Note: the PDK is modified. The flow below ran on IHP SG13G2 with a modified .lib file, in which the cells' delays, pin capacitances and power were randomly rescaled. The results are therefore not those of the original IHP SG13G2. The other PDK files (.lef, .gds, wire RC) are unchanged.

File: src/rtl/passive_alarm_pkg.sv
// passive_alarm_pkg
//   Shared definitions for the passive alarm sequencer:
//   - alarm_state_t : FSM state type and its fixed encodings
//   - DEF_*         : default delay / beep constants
//   - ALARM_CNT_W   : width of the optional alarm event counter
//   - max3          : helper used to size the shared delay counter
package passive_alarm_pkg;

  typedef enum logic [2:0] {
    ST_DISARMED    = 3'd0,
    ST_ARM_DELAY   = 3'd1,
    ST_ARMED       = 3'd2,
    ST_ENTRY_DELAY = 3'd3,
    ST_ALARM       = 3'd4
  } alarm_state_t;

  localparam int DEF_ARM_DELAY_CYC   = 16;
  localparam int DEF_ENTRY_DELAY_CYC = 8;
  localparam int DEF_ALARM_CYC       = 32;
  localparam int DEF_BEEP_HALF       = 2;

  localparam int ALARM_CNT_W = 4;

  function automatic int max3(input int a, input int b, input int c);
    int m;
    m = a;
    if (b > m) m = b;
    if (c > m) m = c;
    return m;
  endfunction

endpackage

File: src/rtl/passive_alarm_ctrl_beep_gen.sv
// beep_gen
//   Square-wave tone generator. bcnt counts modulo BEEP_HALF and tone
//   toggles each time bcnt wraps, giving a period of 2*BEEP_HALF cycles.
//   A synchronous clear restarts the waveform low with bcnt at zero.
// Ports:
//   clk        in  system clock
//   reset      in  asynchronous active-high reset
//   i_clr      in  restart the waveform at this edge
//   o_tone_nxt out value tone takes at the coming edge, so a downstream
//                  register can follow tone without an extra cycle of lag
module beep_gen #(
  parameter int BEEP_HALF = 2
) (
  input  logic clk,
  input  logic reset,
  input  logic i_clr,
  output logic o_tone_nxt
);

  localparam int BW = (BEEP_HALF > 1) ? $clog2(BEEP_HALF) : 1;

  logic [BW-1:0] r_bcnt;
  logic [BW-1:0] w_bcnt_nxt;
  logic          r_tone;
  logic          w_tone_nxt;

  always_comb begin
    w_bcnt_nxt = r_bcnt;
    w_tone_nxt = r_tone;
    if (i_clr) begin
      w_bcnt_nxt = '0;
      w_tone_nxt = 1'b0;
    end else if (r_bcnt == BW'(BEEP_HALF - 1)) begin
      w_bcnt_nxt = '0;
      w_tone_nxt = ~r_tone;
    end else begin
      w_bcnt_nxt = r_bcnt + BW'(1);
    end
  end

  always_ff @(posedge clk or posedge reset) begin
    if (reset) begin
      r_bcnt <= '0;
      r_tone <= 1'b0;
    end else begin
      r_bcnt <= w_bcnt_nxt;
      r_tone <= w_tone_nxt;
    end
  end

  assign o_tone_nxt = w_tone_nxt;

endmodule

File: src/rtl/passive_alarm_ctrl.sv
// passive_alarm_ctrl
//   Alarm sequencer downstream of the passive security block. Runs a timed
//   DISARMED -> ARM_DELAY -> ARMED -> ENTRY_DELAY -> ALARM state machine and
//   drives siren, buzzer and armed indicator, all registered from the next
//   state so they change on the same edge as the state.
// Ports:
//   clk              in   system clock (rising edge)
//   reset            in   asynchronous active-high reset
//   PassiveSignal_s  in   arm request level
//   PassiveSignal_b  in   warning-tone request level
//   OpenDoorSign     in   door open
//   IgnitionSignalOn in   valid key / ignition, disarms from any state
//   Siren            out  high only in ALARM
//   Buzzer           out  tone in ENTRY_DELAY, tone & PassiveSignal_b in
//                         DISARMED, otherwise low
//   ArmedLed         out  high in ARMED, ENTRY_DELAY and ALARM
//   AlarmState       out  current state encoding
//   AlarmCount       out  (PASSIVE_ALARM_LOG_EN only) saturating count of
//                         ENTRY_DELAY -> ALARM transitions, cleared by reset
// Build option:
//   PASSIVE_ALARM_LOG_EN adds the AlarmCount port and counter.
module passive_alarm_ctrl
  import passive_alarm_pkg::*;
#(
  parameter int ARM_DELAY_CYC   = DEF_ARM_DELAY_CYC,
  parameter int ENTRY_DELAY_CYC = DEF_ENTRY_DELAY_CYC,
  parameter int ALARM_CYC       = DEF_ALARM_CYC,
  parameter int BEEP_HALF       = DEF_BEEP_HALF
) (
  input  logic       clk,
  input  logic       reset,
  input  logic       PassiveSignal_s,
  input  logic       PassiveSignal_b,
  input  logic       OpenDoorSign,
  input  logic       IgnitionSignalOn,
  output logic       Siren,
  output logic       Buzzer,
  output logic       ArmedLed,
  output logic [2:0] AlarmState
`ifdef PASSIVE_ALARM_LOG_EN
  ,
  output logic [ALARM_CNT_W-1:0] AlarmCount
`endif
);

  localparam int MAX_DLY = max3(ARM_DELAY_CYC, ENTRY_DELAY_CYC, ALARM_CYC);
  localparam int DLY_W   = $clog2(MAX_DLY) + 1;

  localparam logic [DLY_W-1:0] LD_ARM   = DLY_W'(ARM_DELAY_CYC - 1);
  localparam logic [DLY_W-1:0] LD_ENTRY = DLY_W'(ENTRY_DELAY_CYC - 1);
  localparam logic [DLY_W-1:0] LD_ALARM = DLY_W'(ALARM_CYC - 1);

  alarm_state_t     r_state;
  alarm_state_t     w_state_nxt;
  logic [DLY_W-1:0] r_dly;
  logic [DLY_W-1:0] w_dly_nxt;
  logic             r_door_q;
  logic             w_door_rise;
  logic             w_state_chg;
  logic             w_tone_nxt;
  logic             r_siren;
  logic             r_buzzer;
  logic             r_armed;

  assign w_door_rise = OpenDoorSign & ~r_door_q;
  assign w_state_chg = (w_state_nxt != r_state);

  // Tone restarts from a known phase whenever the state changes, so the
  // entry-delay beep always begins low on the entry edge.
  beep_gen #(
    .BEEP_HALF (BEEP_HALF)
  ) u_beep (
    .clk        (clk),
    .reset      (reset),
    .i_clr      (w_state_chg),
    .o_tone_nxt (w_tone_nxt)
  );

  // Next-state and delay-counter logic. Each timed state loads N-1 on entry
  // and leaves when the counter reads zero, giving an N-cycle dwell.
  always_comb begin
    w_state_nxt = r_state;
    w_dly_nxt   = r_dly;
    case (r_state)
      ST_DISARMED: begin
        if (PassiveSignal_s && !IgnitionSignalOn && !OpenDoorSign) begin
          w_state_nxt = ST_ARM_DELAY;
          w_dly_nxt   = LD_ARM;
        end
      end
      ST_ARM_DELAY: begin
        if (IgnitionSignalOn || !PassiveSignal_s) begin
          w_state_nxt = ST_DISARMED;
          w_dly_nxt   = '0;
        end else if (OpenDoorSign) begin
          // An open door holds off arming; the full delay restarts.
          w_dly_nxt = LD_ARM;
        end else if (r_dly == '0) begin
          w_state_nxt = ST_ARMED;
        end else begin
          w_dly_nxt = r_dly - DLY_W'(1);
        end
      end
      ST_ARMED: begin
        if (IgnitionSignalOn) begin
          w_state_nxt = ST_DISARMED;
          w_dly_nxt   = '0;
        end else if (w_door_rise) begin
          w_state_nxt = ST_ENTRY_DELAY;
          w_dly_nxt   = LD_ENTRY;
        end
      end
      ST_ENTRY_DELAY: begin
        if (IgnitionSignalOn) begin
          w_state_nxt = ST_DISARMED;
          w_dly_nxt   = '0;
        end else if (r_dly == '0) begin
          w_state_nxt = ST_ALARM;
          w_dly_nxt   = LD_ALARM;
        end else begin
          w_dly_nxt = r_dly - DLY_W'(1);
        end
      end
      ST_ALARM: begin
        if (IgnitionSignalOn) begin
          w_state_nxt = ST_DISARMED;
          w_dly_nxt   = '0;
        end else if (r_dly == '0) begin
          // Back to ARMED; only a fresh door rising edge re-triggers.
          w_state_nxt = ST_ARMED;
        end else begin
          w_dly_nxt = r_dly - DLY_W'(1);
        end
      end
      default: begin
        w_state_nxt = ST_DISARMED;
        w_dly_nxt   = '0;
      end
    endcase
  end

  // State, counter, door history and outputs, all decoded from next state.
  always_ff @(posedge clk or posedge reset) begin
    if (reset) begin
      r_state  <= ST_DISARMED;
      r_dly    <= '0;
      r_door_q <= 1'b0;
      r_siren  <= 1'b0;
      r_buzzer <= 1'b0;
      r_armed  <= 1'b0;
    end else begin
      r_state  <= w_state_nxt;
      r_dly    <= w_dly_nxt;
      r_door_q <= OpenDoorSign;
      r_siren  <= (w_state_nxt == ST_ALARM);
      r_armed  <= (w_state_nxt == ST_ARMED) ||
                  (w_state_nxt == ST_ENTRY_DELAY) ||
                  (w_state_nxt == ST_ALARM);
      case (w_state_nxt)
        ST_ENTRY_DELAY: r_buzzer <= w_tone_nxt;
        ST_DISARMED:    r_buzzer <= w_tone_nxt & PassiveSignal_b;
        default:        r_buzzer <= 1'b0;
      endcase
    end
  end

`ifdef PASSIVE_ALARM_LOG_EN
  logic [ALARM_CNT_W-1:0] r_alarm_cnt;

  // Saturating log of alarms that actually sounded; disarm leaves it alone.
  always_ff @(posedge clk or posedge reset) begin
    if (reset) begin
      r_alarm_cnt <= '0;
    end else if ((r_state == ST_ENTRY_DELAY) && (w_state_nxt == ST_ALARM) &&
                 (r_alarm_cnt != '1)) begin
      r_alarm_cnt <= r_alarm_cnt + ALARM_CNT_W'(1);
    end
  end

  assign AlarmCount = r_alarm_cnt;
`endif

  assign Siren      = r_siren;
  assign Buzzer     = r_buzzer;
  assign ArmedLed   = r_armed;
  assign AlarmState = r_state;

endmodule

File: config.mk
export PLATFORM = ihp-sg13g2
export DESIGN_NAME = passive_alarm_ctrl
export DESIGN_NICKNAME = d
export VERILOG_FILES = /design/src/rtl/passive_alarm_pkg.sv /design/src/rtl/passive_alarm_ctrl_beep_gen.sv /design/src/rtl/passive_alarm_ctrl.sv
export SDC_FILE = /design/constraint.sdc
export NUM_CORES = 1
export LEC_CHECK = 0
export ABC_CLOCK_PERIOD_IN_PS = 1590
export BUFFER_PORTS_ARGS = -buffer_cell sg13g2_buf_2
export CORE_AREA = 18 18 81 84
export DETAILED_ROUTE_END_ITERATION = 12
export DIE_AREA = 0 0 99 102
export LIB_FILES = /design/modified/sg13g2_stdcell_typ_1p20V_25C.lib
export PLACE_DENSITY = 0.69
export SLEW_MARGIN = 20
export SYNTH_ARGS = -nofsm -noshare
export SYNTH_HDL_FRONTEND = slang
export SYNTH_SLANG_ARGS = --single-unit
File: constraint.sdc
create_clock -name clk -period 1.59 [get_ports clk]
set_clock_uncertainty 0.05 [all_clocks]
set_input_delay 0.159 -clock clk [delete_from_list [all_inputs] [get_ports clk]]
set_output_delay 0.159 -clock clk [all_outputs]
set_load 0.01 [all_outputs]
File: ihp-sg13g2_excerpts/config.mk
# Excerpt of ihp-sg13g2/config.mk
# The design's config.mk overrides what is set with ?=.
export DONT_USE_CELLS += \
sg13g2_lgcp_1 \
sg13g2_sighold \
sg13g2_slgcp_1 \
sg13g2_dfrbp_2
export CORE_MARGIN ?= 17.5
export PLACE_DENSITY ?= 0.65
export MIN_ROUTING_LAYER    ?= Metal2
export MAX_ROUTING_LAYER    ?= Metal5
File: ihp-sg13g2_excerpts/tech.lef
# Excerpt of ihp-sg13g2/lef/sg13g2_tech.lef
LAYER Metal1
  TYPE ROUTING ;
  DIRECTION HORIZONTAL ;
  PITCH 0.42 ;
  WIDTH 0.16 ;
END Metal1
LAYER Metal2
  TYPE ROUTING ;
  DIRECTION VERTICAL ;
  PITCH 0.48 ;
  WIDTH 0.20 ;
END Metal2
LAYER Metal3
  TYPE ROUTING ;
  DIRECTION HORIZONTAL ;
  PITCH 0.42 ;
  WIDTH 0.20 ;
END Metal3
LAYER Metal4
  TYPE ROUTING ;
  DIRECTION VERTICAL ;
  PITCH 0.48 ;
  WIDTH 0.20 ;
END Metal4
LAYER Metal5
  TYPE ROUTING ;
  DIRECTION HORIZONTAL ;
  PITCH 0.42 ;
  WIDTH 0.20 ;
END Metal5
# Excerpt of ihp-sg13g2/lef/sg13g2_stdcell.lef
SITE CoreSite
  CLASS CORE ;
  SIZE 0.48 BY 3.78 ;
END CoreSite
File: ihp-sg13g2_excerpts/setRC.tcl
# Excerpt of ihp-sg13g2/setRC.tcl
# Resistance in kohm and capacitance in pF, per um of wire. Final timing uses extracted values instead.
set_layer_rc -layer Metal2 -resistance 2.53519E-03 -capacitance 1.69121E-04
set_layer_rc -layer Metal3 -resistance 1.54329E-03 -capacitance 1.82832E-04
set_layer_rc -layer Metal4 -resistance 6.31424E-04 -capacitance 1.66454E-04
set_layer_rc -layer Metal5 -resistance 6.84051E-04 -capacitance 8.57431E-05
set_wire_rc -signal -resistance 2.07259E-03 -capacitance 1.73072E-04
set_wire_rc -clock -resistance 2.48603E-03 -capacitance 1.44812E-04
File: ihp-sg13g2_excerpts/modified/cells.lib
/* Modified .lib (not the original IHP SG13G2 values) */
/* Excerpt of the modified library that the flow read. Cells: for some kinds of gate, the type with
   the most total area after synthesis of the first run. It also covers part of the worst setup path
   after layout of the first run. Delay tables are given for some arcs of that path, cut to the rows
   and columns near its slews and loads. Where several tables fit an arc's edges, the slowest sets
   its delay; tables that set no delay on this path are left out. Further tables are examples, with
   their first few index points only. Everything else is left out. */
/* /design/modified/sg13g2_stdcell_typ_1p20V_25C.lib (modified) */
library (sg13g2_stdcell_typ_1p20V_25C) {
  delay_model : table_lookup;
  capacitive_load_unit (1,pf);
  leakage_power_unit : "1pW";
  time_unit : "1ns";
  voltage_unit : "1V";
  nom_voltage : 1.2;
  power_lut_template (POWER_7x7ds1) {
    variable_1 : input_transition_time;
    variable_2 : total_output_net_capacitance;
  }
  lu_table_template (TIMING_DELAY_7x7ds1) {
    variable_1 : input_net_transition;
    variable_2 : total_output_net_capacitance;
  }
  power_lut_template (passive_POWER_7x1ds1) {
    variable_1 : input_transition_time;
  }
  cell (sg13g2_a21oi_1) {
    area : 9.072;
    cell_leakage_power : 81.2787;
    pin (Y) {
      direction : "output";
      function : "!((A1*A2)+B1)";
      max_capacitance : 0.3;
      internal_power () {
        related_pin : "B1";
        rise_power (POWER_7x7ds1) {
          index_1 ("0.0186, 0.0966");
          index_2 ("0.001, 0.0234, 0.039");
          values ( \
            "0.00127877, 0.00153391, 0.00151038", \
            "0.00124488, 0.00139201, 0.00141939" \
          );
        }
      }
    }
    pin (A1) {
      direction : "input";
      capacitance : 0.00304406;
    }
    pin (A2) {
      direction : "input";
      capacitance : 0.00307998;
    }
    pin (B1) {
      direction : "input";
      capacitance : 0.00290707;
    }
  }
  cell (sg13g2_a221oi_1) {
    area : 14.5152;
    pin (Y) {
      direction : "output";
      function : "!((A1*A2)+(B1*B2)+C1)";
      max_capacitance : 0.3;
      timing () {
        related_pin : "B1";
        timing_sense : negative_unate;
        timing_type : combinational;
        when : "(A1 * !A2 * B2 * !C1)";
        cell_rise (TIMING_DELAY_7x7ds1) {
          index_1 ("0.0186, 0.0966, 0.174");
          index_2 ("0.001, 0.0234");
          values ( \
            "0.0820746, 0.25476", \
            "0.10501, 0.280317", \
            "0.121764, 0.302649" \
          );
        }
      }
    }
    pin (A1) {
      direction : "input";
      capacitance : 0.00299622;
    }
    pin (A2) {
      direction : "input";
      capacitance : 0.00303249;
    }
    pin (B1) {
      direction : "input";
      capacitance : 0.00295378;
    }
    pin (B2) {
      direction : "input";
      capacitance : 0.0030508;
    }
    pin (C1) {
      direction : "input";
      capacitance : 0.00288446;
    }
  }
  cell (sg13g2_and2_1) {
    area : 9.072;
    cell_leakage_power : 119.721;
    pin (X) {
      direction : "output";
      function : "(A*B)";
      max_capacitance : 0.3;
      timing () {
        related_pin : "A";
        timing_sense : positive_unate;
        timing_type : combinational;
        cell_rise (TIMING_DELAY_7x7ds1) {
          index_1 ("0.0186, 0.0966, 0.174");
          index_2 ("0.001, 0.0234");
          values ( \
            "0.106739, 0.217482", \
            "0.158564, 0.270874", \
            "0.192574, 0.306214" \
          );
        }
      }
    }
    pin (A) {
      direction : "input";
      capacitance : 0.00330533;
    }
    pin (B) {
      direction : "input";
      capacitance : 0.00329696;
    }
  }
  cell (sg13g2_buf_1) {
    area : 7.2576;
    cell_leakage_power : 88.2536;
    pin (X) {
      direction : "output";
      function : "A";
      max_capacitance : 0.3;
      timing () {
        related_pin : "A";
        timing_sense : positive_unate;
        timing_type : combinational;
        cell_rise (TIMING_DELAY_7x7ds1) {
          index_1 ("0.0186, 0.0966");
          index_2 ("0.001, 0.0234");
          values ( \
            "0.0720663, 0.167207", \
            "0.120313, 0.216381" \
          );
        }
      }
    }
    pin (A) {
      direction : "input";
      capacitance : 0.00224076;
    }
  }
  cell (sg13g2_dfrbpq_1) {
    area : 48.9888;
    cell_leakage_power : 510.516;
    pin (Q) {
      direction : "output";
      function : "IQ";
      max_capacitance : 0.3;
    }
    pin (CLK) {
      direction : "input";
      capacitance : 0.00307434;
      internal_power () {
        rise_power (passive_POWER_7x1ds1) {
          index_1 ("0.0186, 0.0966, 0.174");
          values ( \
            "0.00806416, 0.00778216, 0.00780144" \
          );
        }
      }
    }
    pin (D) {
      direction : "input";
      capacitance : 0.00157578;
    }
    pin (RESET_B) {
      direction : "input";
      capacitance : 0.00564619;
    }
    ff (IQ,IQN) {
      clear : "RESET_B'";
      clocked_on : "CLK";
      next_state : "D";
    }
  }
  cell (sg13g2_dfrbpq_2) {
    area : 50.8032;
    pin (Q) {
      direction : "output";
      function : "IQ";
      max_capacitance : 0.6;
      timing () {
        related_pin : "CLK";
        timing_sense : non_unate;
        timing_type : rising_edge;
        cell_fall (TIMING_DELAY_7x7ds1) {
          index_1 ("0.0966, 0.174");
          index_2 ("0.001, 0.0468, 0.078");
          values ( \
            "0.196198, 0.256007, 0.2897", \
            "0.2205, 0.280305, 0.314002" \
          );
        }
      }
    }
    pin (CLK) {
      direction : "input";
      capacitance : 0.00308476;
    }
    pin (D) {
      direction : "input";
      capacitance : 0.00157984;
    }
    pin (RESET_B) {
      direction : "input";
      capacitance : 0.0056951;
    }
    ff (IQ,IQN) {
      clear : "RESET_B'";
      clocked_on : "CLK";
      next_state : "D";
    }
  }
  cell (sg13g2_inv_1) {
    area : 5.4432;
    cell_leakage_power : 58.593;
    pin (Y) {
      direction : "output";
      function : "!(A)";
      max_capacitance : 0.3;
      timing () {
        related_pin : "A";
        timing_sense : negative_unate;
        timing_type : combinational;
        cell_rise (TIMING_DELAY_7x7ds1) {
          index_1 ("0.0186, 0.0966");
          index_2 ("0.001, 0.0234, 0.039");
          values ( \
            "0.024472, 0.101027, 0.152483", \
            "0.0474017, 0.151581, 0.205087" \
          );
        }
      }
    }
    pin (A) {
      direction : "input";
      capacitance : 0.00361299;
    }
  }
  cell (sg13g2_nand2_1) {
    area : 7.2576;
    cell_leakage_power : 82.8705;
    pin (Y) {
      direction : "output";
      function : "!(A*B)";
      max_capacitance : 0.3;
      timing () {
        related_pin : "A";
        timing_sense : negative_unate;
        timing_type : combinational;
        cell_fall (TIMING_DELAY_7x7ds1) {
          index_1 ("0.0186, 0.0966, 0.174, 0.3294");
          index_2 ("0.001, 0.0234, 0.039");
          values ( \
            "0.0404001, 0.16635, 0.251763", \
            "0.0709278, 0.221903, 0.308437", \
            "0.0881354, 0.269605, 0.362055", \
            "0.111668, 0.344588, 0.453043" \
          );
        }
      }
      internal_power () {
        related_pin : "B";
        rise_power (POWER_7x7ds1) {
          index_1 ("0.0186, 0.0966");
          index_2 ("0.001, 0.0234");
          values ( \
            "0.00157288, 0.00169185", \
            "0.00144987, 0.00158208" \
          );
        }
      }
    }
    pin (A) {
      direction : "input";
      capacitance : 0.0026262;
    }
    pin (B) {
      direction : "input";
      capacitance : 0.00271009;
    }
  }
  cell (sg13g2_nand4_1) {
    area : 10.8864;
    pin (Y) {
      direction : "output";
      function : "!(A*B*C*D)";
      max_capacitance : 0.3;
      timing () {
        related_pin : "A";
        timing_sense : negative_unate;
        timing_type : combinational;
        cell_rise (TIMING_DELAY_7x7ds1) {
          index_1 ("0.0966, 0.174");
          index_2 ("0.001, 0.0234");
          values ( \
            "0.0703839, 0.179557", \
            "0.0871959, 0.225769" \
          );
        }
      }
    }
    pin (A) {
      direction : "input";
      capacitance : 0.00261264;
    }
    pin (B) {
      direction : "input";
      capacitance : 0.00273941;
    }
    pin (C) {
      direction : "input";
      capacitance : 0.00275645;
    }
    pin (D) {
      direction : "input";
      capacitance : 0.0027294;
    }
  }
  cell (sg13g2_nor2_1) {
    area : 7.2576;
    cell_leakage_power : 116.922;
    pin (Y) {
      direction : "output";
      function : "!(A+B)";
      max_capacitance : 0.3;
    }
    pin (A) {
      direction : "input";
      capacitance : 0.00288865;
    }
    pin (B) {
      direction : "input";
      capacitance : 0.00277311;
    }
  }
  cell (sg13g2_nor4_2) {
    area : 21.7728;
    pin (Y) {
      direction : "output";
      function : "!(A+B+C+D)";
      max_capacitance : 0.6;
      timing () {
        related_pin : "A";
        timing_sense : negative_unate;
        timing_type : combinational;
        cell_rise (TIMING_DELAY_7x7ds1) {
          index_1 ("0.0186, 0.0966, 0.174");
          index_2 ("0.001, 0.0468");
          values ( \
            "0.113428, 0.393836", \
            "0.139393, 0.420362", \
            "0.15638, 0.440287" \
          );
        }
      }
    }
    pin (A) {
      direction : "input";
      capacitance : 0.00547094;
    }
    pin (B) {
      direction : "input";
      capacitance : 0.0054313;
    }
    pin (C) {
      direction : "input";
      capacitance : 0.00538846;
    }
    pin (D) {
      direction : "input";
      capacitance : 0.00525727;
    }
  }
  cell (sg13g2_o21ai_1) {
    area : 9.072;
    cell_leakage_power : 119.042;
    pin (Y) {
      direction : "output";
      function : "!((A1+A2)*B1)";
      max_capacitance : 0.3;
      timing () {
        related_pin : "A1";
        timing_sense : negative_unate;
        timing_type : combinational;
        cell_rise (TIMING_DELAY_7x7ds1) {
          index_1 ("0.0186, 0.0966");
          index_2 ("0.001, 0.0234");
          values ( \
            "0.0675099, 0.225863", \
            "0.0963018, 0.258592" \
          );
        }
      }
    }
    pin (A1) {
      direction : "input";
      capacitance : 0.00397843;
    }
    pin (A2) {
      direction : "input";
      capacitance : 0.00394191;
    }
    pin (B1) {
      direction : "input";
      capacitance : 0.00378736;
    }
  }
  cell (sg13g2_or2_1) {
    area : 9.072;
    cell_leakage_power : 122.938;
    pin (X) {
      direction : "output";
      function : "(A+B)";
      max_capacitance : 0.3;
    }
    pin (A) {
      direction : "input";
      capacitance : 0.00288844;
    }
    pin (B) {
      direction : "input";
      capacitance : 0.00268763;
    }
  }
  cell (sg13g2_or3_1) {
    area : 12.7008;
    pin (X) {
      direction : "output";
      function : "(A+B+C)";
      max_capacitance : 0.3;
      timing () {
        related_pin : "B";
        timing_sense : positive_unate;
        timing_type : combinational;
        cell_fall (TIMING_DELAY_7x7ds1) {
          index_1 ("0.0186, 0.0966, 0.174");
          index_2 ("0.001, 0.0234");
          values ( \
            "0.160134, 0.253868", \
            "0.19534, 0.289409", \
            "0.221461, 0.317507" \
          );
        }
      }
    }
    pin (A) {
      direction : "input";
      capacitance : 0.00303525;
    }
    pin (B) {
      direction : "input";
      capacitance : 0.00295733;
    }
    pin (C) {
      direction : "input";
      capacitance : 0.0028116;
    }
  }
}
(results with the modified .lib)
* Word-level counts from Yosys, hierarchy flattened
Index checks and enable logic that the tools add are counted.
** Word-level totals
- Bits in registers :: 15
- Output and inout bits :: 6
** Operators by class
- Bitwise operators :: 4
- Eq/ne operators :: 10
- Reductions and logical operators :: 12
- Muxes and demuxes :: 25
- $add $sub $neg :: 2
** Operator list (count)
- $mux W6 :: 9
- $pmux W6 S5 :: 1
- $mux W3 :: 9
- $pmux W3 S5 :: 1
- $eq A3 B2 Y1 const B :: 4
- $eq A3 B3 Y1 const B :: 2
- $logic_not A3 Y1 :: 2
- $logic_not A6 Y1 :: 1
- $sub A6 B1 Y6 const B :: 1
- $mux W1 :: 4
- $eq A3 B1 Y1 const B :: 1
- $logic_not A1 Y1 :: 3
- $logic_or A1 B1 Y1 :: 3
- $ne A3 B3 Y1 :: 1
- $ne A3 B3 Y1 const B :: 1
- $and A1 B1 Y1 :: 2
- $logic_and A1 B1 Y1 :: 2
- $ne A2 B2 Y1 const B :: 1
- $not A1 Y1 :: 2
- $pmux W1 S2 :: 1
- $reduce_and A2 Y1 :: 1
- $add A1 B1 Y1 const B :: 1

* Depth between registers and ports, before layout
Gate-level depths: netlist of the first run.
- Depth in word-level cells :: 9
- Gate-level depth with buffers :: 7
- Depth with buffers taken out :: 6

* Hierarchy
Synthesis of the first run repeated with hierarchy kept, for this count alone.
** Second synthesis, totals
- Cells, all modules :: 110
- Area, all modules :: 1614.7 um^2
** By module, submodules not included
- passive_alarm_ctrl :: cells each 104, area each 1478.6 um^2, times used 1
- beep_gen :: cells each 6, area each 136.1 um^2, times used 1

* Least setup slack after synthesis of the first run
No wires, ideal clock.
- Path kind :: register -> register
- From :: register r_dly[0]
- To :: register r_buzzer (netlist: Buzzer)
- Arrival :: 1.176 ns
- Cell stages (with the launch flop) :: 7
- Library setup time :: 0.129 ns
- Path slack :: 0.234 ns
- Cell sequence :: dfrbpq_1 or3_1 nor4_2 nand4_1 nand4_1 nand2_1 a221oi_1
** Between the ends
- Cells in the longest elaborated chain, start to end :: 9
- Elaborated cells between the ends (all ways) :: 14
- Classes of those cells :: eq/ne: 2; mux: 9; bitwise: 1; reduce/logical: 2
** RTL lines
- start: declaration :: line passive_alarm_ctrl.sv:55 : logic [DLY_W-1:0] r_dly;
- start signal: assignment :: line passive_alarm_ctrl.sv:153 : r_dly <= w_dly_nxt;
- $logic_not A6 Y1 * :: line passive_alarm_ctrl.sv:98, passive_alarm_ctrl.sv:117, passive_alarm_ctrl.sv:128
- $mux W3 :: line passive_alarm_ctrl.sv:98, passive_alarm_ctrl.sv:128
- $mux W3 :: line passive_alarm_ctrl.sv:95 : end else if (OpenDoorSign) begin
- $mux W3 :: line passive_alarm_ctrl.sv:92 : if (IgnitionSignalOn || !PassiveSignal_s) begin
- $pmux W3 S5 * :: line passive_alarm_ctrl.sv:84 : case (r_state)
- net w_state_nxt[1] :: line passive_alarm_ctrl.sv:54 : alarm_state_t w_state_nxt;
- $ne A3 B3 Y1 :: line passive_alarm_ctrl.sv:66 : assign w_state_chg = (w_state_nxt != r_state);
- $mux W1 :: line passive_alarm_ctrl_beep_gen.sv:30 : if (i_clr) begin
- $and A1 B1 Y1 :: line passive_alarm_ctrl.sv:161 : ST_DISARMED: r_buzzer <= w_tone_nxt & PassiveSignal_b;
- $pmux W1 S2 * :: line passive_alarm_ctrl.sv:159 : case (w_state_nxt)
- end signal: assignment :: line passive_alarm_ctrl.sv:160 : ST_ENTRY_DELAY: r_buzzer <= w_tone_nxt;
- end signal: assignment :: line passive_alarm_ctrl.sv:161
- end: declaration :: line passive_alarm_ctrl.sv:62 : logic r_buzzer;
Mark *: on every way through the listed nets, which the timed path passes. The rest lies on a longest branch.
A chain may end at the register's enable or synchronous reset.

* Worst setup path after layout of the first run
Ends and elaborated chain as after synthesis.

* Use of the excerpt's cells after synthesis of the first run
** Cells by type
- dfrbpq_1 :: count 14, area 685.8 um^2
- nand2_1 :: count 17, area 123.4 um^2
- a21oi_1 :: count 11, area 99.8 um^2
- o21ai_1 :: count 8, area 72.6 um^2
- nor2_1 :: count 8, area 58.1 um^2
- nand4_1 :: count 4, area 43.5 um^2
- inv_1 :: count 7, area 38.1 um^2
- and2_1 :: count 4, area 36.3 um^2
- or2_1 :: count 3, area 27.2 um^2
- or3_1 :: count 2, area 25.4 um^2
- buf_1 :: count 3, area 21.8 um^2
- nor4_2 :: count 1, area 21.8 um^2
- a221oi_1 :: count 1, area 14.5 um^2
- types not in the excerpt (10) :: count 29, area 295.6 um^2
- all cells :: count 112, area 1563.9 um^2

* Worst setup path after layout of the first run, arc by arc
Loads are pin plus wire capacitance. Wire resistance can move a delay away from a plain table lookup.
** Launch
- Path kind :: register -> register
- Clock arrival at the launching flip-flop :: 0.2566 ns
** Arcs
- dfrbpq_2 :: pins CLK -> Q, edges rise -> fall, wire delay to the input 0.0000 ns, slew at the input 0.1090 ns, fanout 6, load 0.0250 pF, arc delay 0.2312 ns, output arrival 0.4878 ns
- or3_1 :: pins B -> X, edges fall -> fall, wire delay to the input 0.0003 ns, slew at the input 0.0487 ns, fanout 3, load 0.0149 pF, arc delay 0.2320 ns, output arrival 0.7201 ns
- nor4_2 :: pins A -> Y, edges fall -> rise, wire delay to the input 0.0002 ns, slew at the input 0.0877 ns, fanout 7, load 0.0268 pF, arc delay 0.2944 ns, output arrival 1.0147 ns
- nand4_1 :: pins A -> Y, edges rise -> fall, wire delay to the input 0.0003 ns, slew at the input 0.2796 ns, fanout 1, load 0.0038 pF, arc delay 0.1981 ns, output arrival 1.2131 ns
- nand4_1 :: pins A -> Y, edges fall -> rise, wire delay to the input 0.0000 ns, slew at the input 0.1578 ns, fanout 2, load 0.0099 pF, arc delay 0.1365 ns, output arrival 1.3496 ns
- nand2_1 :: pins A -> Y, edges rise -> fall, wire delay to the input 0.0001 ns, slew at the input 0.1051 ns, fanout 1, load 0.0053 pF, arc delay 0.1022 ns, output arrival 1.4519 ns
- a221oi_1 :: pins B1 -> Y, edges fall -> rise, wire delay to the input 0.0001 ns, slew at the input 0.0739 ns, fanout 1, load 0.0040 pF, arc delay 0.1218 ns, output arrival 1.5737 ns
** End of the path
- Arrival :: 1.5737 ns
- Required time :: 1.6793 ns
- Path slack :: 0.1055 ns

(results with the modified .lib)
==> results_dict.tcl, run 1 <==
set metrics [dict create \
    final_cells 133 \
    critPathKind "reg2reg" \
    clkLatencyLatePin_ps 260 \
    ir_drop_mv 1.547 \
    detail_route.vias_per_cell 6.271 \
    regArea_um2 691.3 \
    hp-start "IgnitionSignalOn" \
    power_mw 0.7695 \
    root_buffer "buf_2" \
    tns_ps 0 \
    coreArea_um2 4010 \
    clk_path_buf_depth 2 \
    die_y_um 102 \
    min_period_ps 1484 \
    start_kind "flip-flop" \
    timing.slew.headroom_pct 88.85 \
    cap_violations 0 \
    critical_path_arrival_ps 1570 \
    multi_input_area_um2 809.2 \
    finalHoldViolCount 0 \
    initial_utilization_pct 39.00 \
    cp_max_fo 7 \
    fp.dieArea_um2 10100 \
    h-tree-depth 1 \
    setup_viol 0 \
    grt_max_degree 9 \
    synth_area_per_cell_um2 13.96 \
    required_ps 1680 \
    drt-total-wl_mm 2.825 \
    design_area_um2 1762 \
    worst_hold_slack_ps 160.3 \
    finalCritPeriodShare_pct 93.36 \
    drt_iter0_markers 48 \
    status "complete, no violations" \
    cts.sinks 14 \
    p_leak_nw 142.9 \
    power.density_nw_per_um2 436.8 \
    crit_start "r_dly[0]" \
    num_rows 17 \
    grt_first_pass_wirelength_mm 4.651 \
    hold_path_class "in2reg" \
    synthToLayoutAreaGrowth_pct 12.64 \
    rsz0062_at_grt "yes" \
    synth.top_cells.by_count "nand2_1 (17), dfrbpq_1 (14), a21oi_1 (11)" \
    slew_violations 0 \
    dpl_cell_area_um2 1695 \
    synth-warning-count 1 \
    drive_gt1_share_pct 17.29 \
    post-place-ws_ps 95.44 \
    synth_area_um2 1564 \
    max_freq_mhz 673.6 \
    synth_cells 112 \
    dp_cells 127 \
    numPortBuffers 11 \
    antenna_found_initial 0 \
    seq_area_frac_synth_pct 43.86 \
    die_w_um 99 \
    regToRegStartpoint "r_dly[0]" \
    well_tap_count 0 \
    synth_top_cells_by_area "dfrbpq_1 (44%), nand2_1 (7.9%), a21oi_1 (6.4%)" \
    drcViolationCount 0 \
    syn-num-nets 118 \
    clk_pin_slew_worst_paths_ps 110 \
    fin_util_pct 43.94 \
    drv_fanout 0 \
    antenna_left 0 \
    post_drt_wl_per_cell_um 21.24 \
    grt_pass1_vias 762 \
    cts_tree "done" \
    num_io_pins 12 \
    synth_flop_cell "dfrbpq_1" \
    n_antenna_cell 0 \
    overflow 0 \
    cts_buffers 3 \
    num-fill-cells 256 \
    dp_hpwl_mm 2.279 \
    yosysMostFrequentCell "nand2_1" \
    place.gp.congestion 0.4355 \
    tightest_slew_ps 279.6 \
    dr.pass1.iters 4 \
    num_vias 834 \
    setup_ws_ps 105.5 \
    cp-end-kind "flip-flop" \
    synth_top_area_share_pct 43.86 \
    nNetsFinal 141 \
    yosys.cell_types.count 23 \
    synth-seq-cells 14 \
    yosys.area.top_type "dfrbpq_1" \
    track_usage_pct 4.120 \
]
registers in the layout, indices dropped and copies added, names as in the netlist:
name	cells
r_dly	6
AlarmState	2
ArmedLed	1
Buzzer	1
Siren	1
r_door_q	1
u_beep.r_bcnt	1
u_beep.r_tone	1
placed cells by master, fill, tap and decap left out, drive strengths merged, types with 2 or more instances in the layout:
| cell type | count |
|---|---|
| or3 | 2 |
| o21ai | 8 |
| a21oi | 11 |
| and2 | 4 |
| nand4 | 4 |
| a21o | 4 |
| nand3 | 6 |
| inv | 7 |
| nand2b | 6 |
| nor2b | 5 |
| dfrbpq | 14 |
| or2 | 3 |
| nor4 | 2 |
| nand2 | 17 |
| a22oi | 4 |
| buf | 24 |
| nor2 | 8 |
final cells by class:
cell class / instances / share of cell area, %
Multi-Input combinational cell: 87 / 45.93
Inverter: 7 / 2.163
Sequential cell: 14 / 39.24
Timing Repair Buffer: 22 / 11.12
Clock buffer: 3 / 1.545
worst max-delay path: stages (launching register included):
cell      delay (ps)
dfrbpq_2         230
or3_1            230
nor4_2           290
nand4_1          200
nand4_1          140
nand2_1          100
a221oi_1         120
kinds of logic (layout without fill, tap and decap cells):
logic type	count (synthesis)	count (layout)	share of synthesized area, %
simple gates	59	59	33.76
compound gates	28	28	17.97
flops	14	14	43.86
buf+inv	11	32	4.409
power by group:
group,internal [mW],switching [mW]
clock,0.0212,0.0686
sequential,0.437,0.0531
combinational,0.0635,0.126
total,0.522,0.248
worst paths after layout:
kind                                  to  slack, ps  cells past startpoint
min                             r_dly[5]        160                      4
min in group asynchronous       r_dly[2]        290                      2
max reg2reg                       Buzzer        110                      6
min reg2reg                u_beep.r_bcnt        230                      1
max in group asynchronous  AlarmState[1]        890                      3
max                               Buzzer        110                      6
metal layers:
layer / wire length (um) / vias up / share of wire [%] / GRT usage [%]
Metal3: 1089 / 17 / 39 / 5.203
Metal5: 0 / - / 0 / 0
Metal2: 1651 / 376 / 58 / 11.99
Metal4: 84 / 0 / 3.0 / 0
Metal1: - / 441 / - / -
timing repair:
action,in CTS,in global routing
resized for setup,0,5
setup buffers,0,2
hold buffers,1,0
endpoints found under the hold margin,1,0
endpoints found under the setup margin,0,1
No activity file was read; power rests on OpenSTA's default activity.
==> run 2, diff against run 1 <==
- CTS_BUF_LIST: default -> sg13g2_buf_8
(results with the modified .lib)
==> run 2 against run 1 <==
  * Hold slack lost 78 ps
  * First-iteration DRC count grew 21%
  * Via count grew 0.24%
  * Count of clock-buffer cells in the layout is the same
  * Register-to-register slack is essentially flat
  * Critical path type unchanged
==> results_dict.tcl, run 2 (same netlist as run 1, synthesis figures left out) <==
set metrics [dict create \
    drt-total-wl_mm 2.784 \
    required_ps 1600 \
    final_cells 132 \
    clk_pin_slew_worst_paths_ps 40 \
    cpMaxStageDelayCell "nor4_2" \
    clk_path_buf_depth 2 \
    cp_cell_sequence "or3_1, nor4_2, nand4_1, nand4_1, nand2_1, a221oi_1" \
    grt_max_degree 9 \
    share_seq_of_total_power_pct 59.0 \
    cpPeakStageDelay_ps 300 \
    initial_utilization_pct 39.00 \
    p_sw_share_pct 30.58 \
    antenna_left 0 \
    cts_tree "done" \
    die_y_um 102 \
    slew_violations 0 \
    num_rows 17 \
    mostFrequentLayoutCells "nand2_1 (17), buf_2 (15), dfrbpq_1 (11), a21oi_1 (11)" \
    antenna_found_initial 0 \
    grt_pass1_vias 757 \
    detail_route.vias_per_cell 6.333 \
    drt_iter0_markers 58 \
    start_kind "flip-flop" \
    clkPwrFrac_pct 18.6 \
    pwr-share-comb_pct 22.3 \
    ir_drop_mv 1.491 \
    h-tree-depth 1 \
    grt_first_pass_wirelength_mm 4.658 \
    min_period_ps 1483 \
    cts.sinks 14 \
    drcViolationCount 0 \
    tightest_slew_ps 281.6 \
    switchingPower_mw 0.2571 \
    finalHoldViolCount 0 \
    place.gp.congestion 0.4355 \
    nNetsFinal 140 \
    fp.dieArea_um2 10100 \
    dr.pass1.iters 4 \
    finalCritPeriodShare_pct 93.29 \
    timing.slew.headroom_pct 88.77 \
    num_vias 836 \
    cpMostUsedCell "nand4_1" \
    fin_util_pct 44.62 \
    max_freq_mhz 674.2 \
    hold_path_class "in2reg" \
    n_antenna_cell 0 \
    cap_violations 0 \
    root_buffer "buf_8" \
    track_usage_pct 4.172 \
    coreArea_um2 4010 \
    numPortBuffers 11 \
    status "complete, no violations" \
    setup_viol 0 \
    largest-register "r_dly" \
    multi_input_area_um2 809.2 \
    design_area_um2 1789 \
    dpl_cell_area_um2 1695 \
    cp-end-kind "flip-flop" \
    largest_reg_flops 6 \
    drv_fanout 0 \
    p_int_mw 0.5835 \
    clkLatencyLatePin_ps 190 \
    drive_gt1_share_pct 17.42 \
    regArea_um2 691.3 \
    power.density_nw_per_um2 469.9 \
    dp_cells 127 \
    critical_path_arrival_ps 1490 \
    post_drt_wl_per_cell_um 21.09 \
    cts_buffers 3 \
    final_common_cell "nand2_1" \
    holdBufCountCts 0 \
    num-fill-cells 253 \
    die_w_um 99 \
    num_io_pins 12 \
    overflow 0 \
    well_tap_count 0 \
    tns_ps 0 \
    critPathKind "reg2reg" \
    dp_hpwl_mm 2.279 \
    p_leak_nw 142.2 \
    cp_max_fo 7 \
    synthToLayoutAreaGrowth_pct 14.39 \
]
run 2: changes by cell type in the layout (fill, tap and decap cells not counted), sizes merged:
cell / before / now
dlygate4sd3: 1 / 0
run 2: final timing paths:
path                       cells past startpoint            end  slack, ps     startpoint
max reg2reg                                    6         Buzzer        110       r_dly[2]
max                                            6         Buzzer        110       r_dly[2]
min                                            1       r_door_q         80   OpenDoorSign
max in group asynchronous                      3  AlarmState[0]        810          reset
min in group asynchronous                      2       r_dly[2]        360          reset
min reg2reg                                    1  u_beep.r_bcnt        210  u_beep.r_bcnt
run 2: power groups by stage:
stage	Clock (mW)	Combinational, mW	Sequential, mW
2_1_floorplan	0	0.128	0.483
5_1_grt	0.178	0.217	0.507
3_3_place_gp	0	0.176	0.489
3_5_place_dp	0	0.180	0.496
4_1_cts	0.162	0.182	0.490
6_report	0.157	0.188	0.496
run 2: critical path, delay by kind of cell (launching register included):
| kind | cells | cell delay (ps) |
|---|---|---|
| AO/OA/AOI/OAI | 1 | 130 |
| flip-flops | 1 | 200 |
| AND/OR/NAND/NOR | 5 | 970 |
run 2: timing repair:
action,in CTS,in global routing
resized for setup,0,5
setup endpoints to repair,0,1
setup buffers,0,2
run 2: through the flow:
step                      setup slack, ps  hold slack [ps]  power [mW]
final                               106.8            82.31      0.8407
after global routing               -11.08            75.23      0.9020
after CTS                           92.57            75.82      0.8333
after detailed placement            95.44            195.7      0.6758
after global placement              146.0            195.3      0.6650
after floorplan                     234.4            139.9      0.6109
run 2: final cells by class:
class / count / area share [%]
multi-input combinational: 87 / 45.23
sequential: 14 / 38.64
timing repair buffer: 21 / 10.04
clock buffer: 3 / 3.955
inverter: 7 / 2.130
run 2: metal layers:
layer | wire (um) | GRT usage [%] | part of all wire, %
Metal2 | 1585 | 12.13 | 57
Metal3 | 1080 | 5.277 | 39
Metal4 | 117 | 0 | 4.2
Metal5 | 0 | 0 | 0
==> run 3, diff against run 2 <==
- ABC_CLOCK_PERIOD_IN_PS: 1590 -> 1900
- clock period: 1.59 -> 1.9 ns (I/O delays scaled with it)
(results with the modified .lib)
==> run 3 against run 2 <==
  * Cell count shrank 3.0%
  * Non-clock buffer count shrank 4
  * Clock power shrank 16%
  * Count of clock-buffer cells in the layout is the same
  * Die area is the same
  * Worst setup slack gained 220 ps
  * Highest routed layer unchanged
==> results_dict.tcl, run 3 (same netlist as run 1, synthesis figures left out) <==
set metrics [dict create \
    cts_buffers 3 \
    synthToLayoutAreaGrowth_pct 11.72 \
    cpMostUsedCell "or3_1" \
    timing.rr.end "Buzzer" \
    cpMaxStageDelayCell "or3_1" \
    setup_viol 0 \
    post_cts_resized 0 \
    num_vias 824 \
    overflow 0 \
    tns_ps 0 \
    ir_drop_mv 2.273 \
    nNetsFinal 136 \
    largest_reg_flops 6 \
    fp.dieArea_um2 10100 \
    worstHoldEndpoint "r_door_q" \
    antenna_left 0 \
    clk_path_buf_depth 2 \
    finalCritPeriodShare_pct 82.56 \
    cp_num_buf_inv 1 \
    design_area_um2 1747 \
    detail_route.vias_per_cell 6.438 \
    critPathKind "reg2reg" \
    final_common_cell "nand2_1" \
    die_w_um 99 \
    initial_utilization_pct 39.00 \
    timing.slew.headroom_pct 87.66 \
    reg2reg_slack_ps 330 \
    hp-start "OpenDoorSign" \
    holdBufCountCts 0 \
    finalHoldViolCount 0 \
    status "complete, no violations" \
    power.density_nw_per_um2 395.2 \
    mostFrequentLayoutCells "nand2_1 (17), dfrbpq_1 (14), a21oi_1 (11), buf_2 (11)" \
    grt_pass1_vias 780 \
    start_kind "flip-flop" \
    clkLatencyLatePin_ps 190 \
    coreArea_um2 4010 \
    critical_path_arrival_ps 1600 \
    rsz0062_at_grt "no" \
    num-fill-cells 264 \
    h-tree-depth 1 \
    tightest_slew_ps 309.3 \
    clk_pin_slew_worst_paths_ps 40 \
    cap_violations 0 \
    numPortBuffers 11 \
    dp_hpwl_mm 2.217 \
    root_buffer "buf_8" \
    cp_cell_sequence "or3_1, nor4_2, buf_1, or3_1, nand4_1, nand2_1, a221oi_1" \
    die_y_um 102 \
    worst_hold_slack_ps 109.0 \
    drt-total-wl_mm 2.712 \
    drt_iter0_markers 87 \
    cpPeakStageDelay_ps 250 \
    cp_max_fo 6 \
    grt_max_degree 9 \
    reg2reg_depth 7 \
    regToRegStartpoint "r_dly[0]" \
    max_freq_mhz 637.5 \
    cts_setup_buffers 0 \
    cts.sinks 14 \
    drcViolationCount 0 \
    required_ps 1930 \
    num_io_pins 12 \
    drive_gt1_share_pct 12.50 \
    dpl_cell_area_um2 1677 \
    antenna_found_initial 0 \
    n_antenna_cell 0 \
    p_leak_nw 143.5 \
    place.gp.congestion 0.4355 \
    fin_util_pct 43.57 \
    hold_path_class "in2reg" \
    hold_depth 1 \
    slew_violations 0 \
    power_mw 0.6906 \
    well_tap_count 0 \
    largest-register "r_dly" \
    grt_first_pass_wirelength_mm 4.593 \
    num_rows 17 \
    cts_tree "done" \
    dr.pass1.iters 4 \
    min_period_ps 1569 \
    drv_fanout 0 \
    cp_top_family "simple AND/OR/NAND/NOR gates" \
    post_drt_wl_per_cell_um 21.19 \
    cp-end-kind "flip-flop" \
    track_usage_pct 4.161 \
]
## run 3: report_power, final
part           total [mW]  switching [mW]  internal, mW
sequential          0.410          0.0434         0.366
combinational       0.149          0.0999        0.0487
clock               0.132          0.0672        0.0651
## run 3: per-layer routing
metal	routed length, um	global-route usage [%]	up-vias
Metal2	1467	11.10	357
Metal3	1085	5.797	34
Metal5	0	0	-
Metal4	159	0.3291	0
Metal1	-	-	433
## run 3: cell type report
cell class                 instances  area, um2  share of cell area (%)
sequential                        14      685.8                   39.25
inverter                           7      38.10                   2.181
timing repair buffer              17      143.3                   8.204
multi-input combinational         87      809.2                   46.31
clock buffer                       3      70.76                   4.050
## run 3: per-stage QoR
stage,worst slack (ps),std cells
2_1_floorplan,544.4,112
5_1_grt,214.5,128
6_report,331.3,128
3_3_place_gp,420.4,125
4_1_cts,351.6,128
3_5_place_dp,358.7,125
## run 3: how the worst max path moves through the flow
stage	start	end	slack [ps]	cells past startpoint
finish	r_dly[0]	Buzzer	330	7
global route	r_dly[0]	Buzzer	210	7
CTS	r_dly[0]	Buzzer	350	7
detailed placement	r_dly[0]	Buzzer	360	7
global placement	r_dly[0]	Buzzer	420	7
floorplan	r_dly[0]	Buzzer	540	6
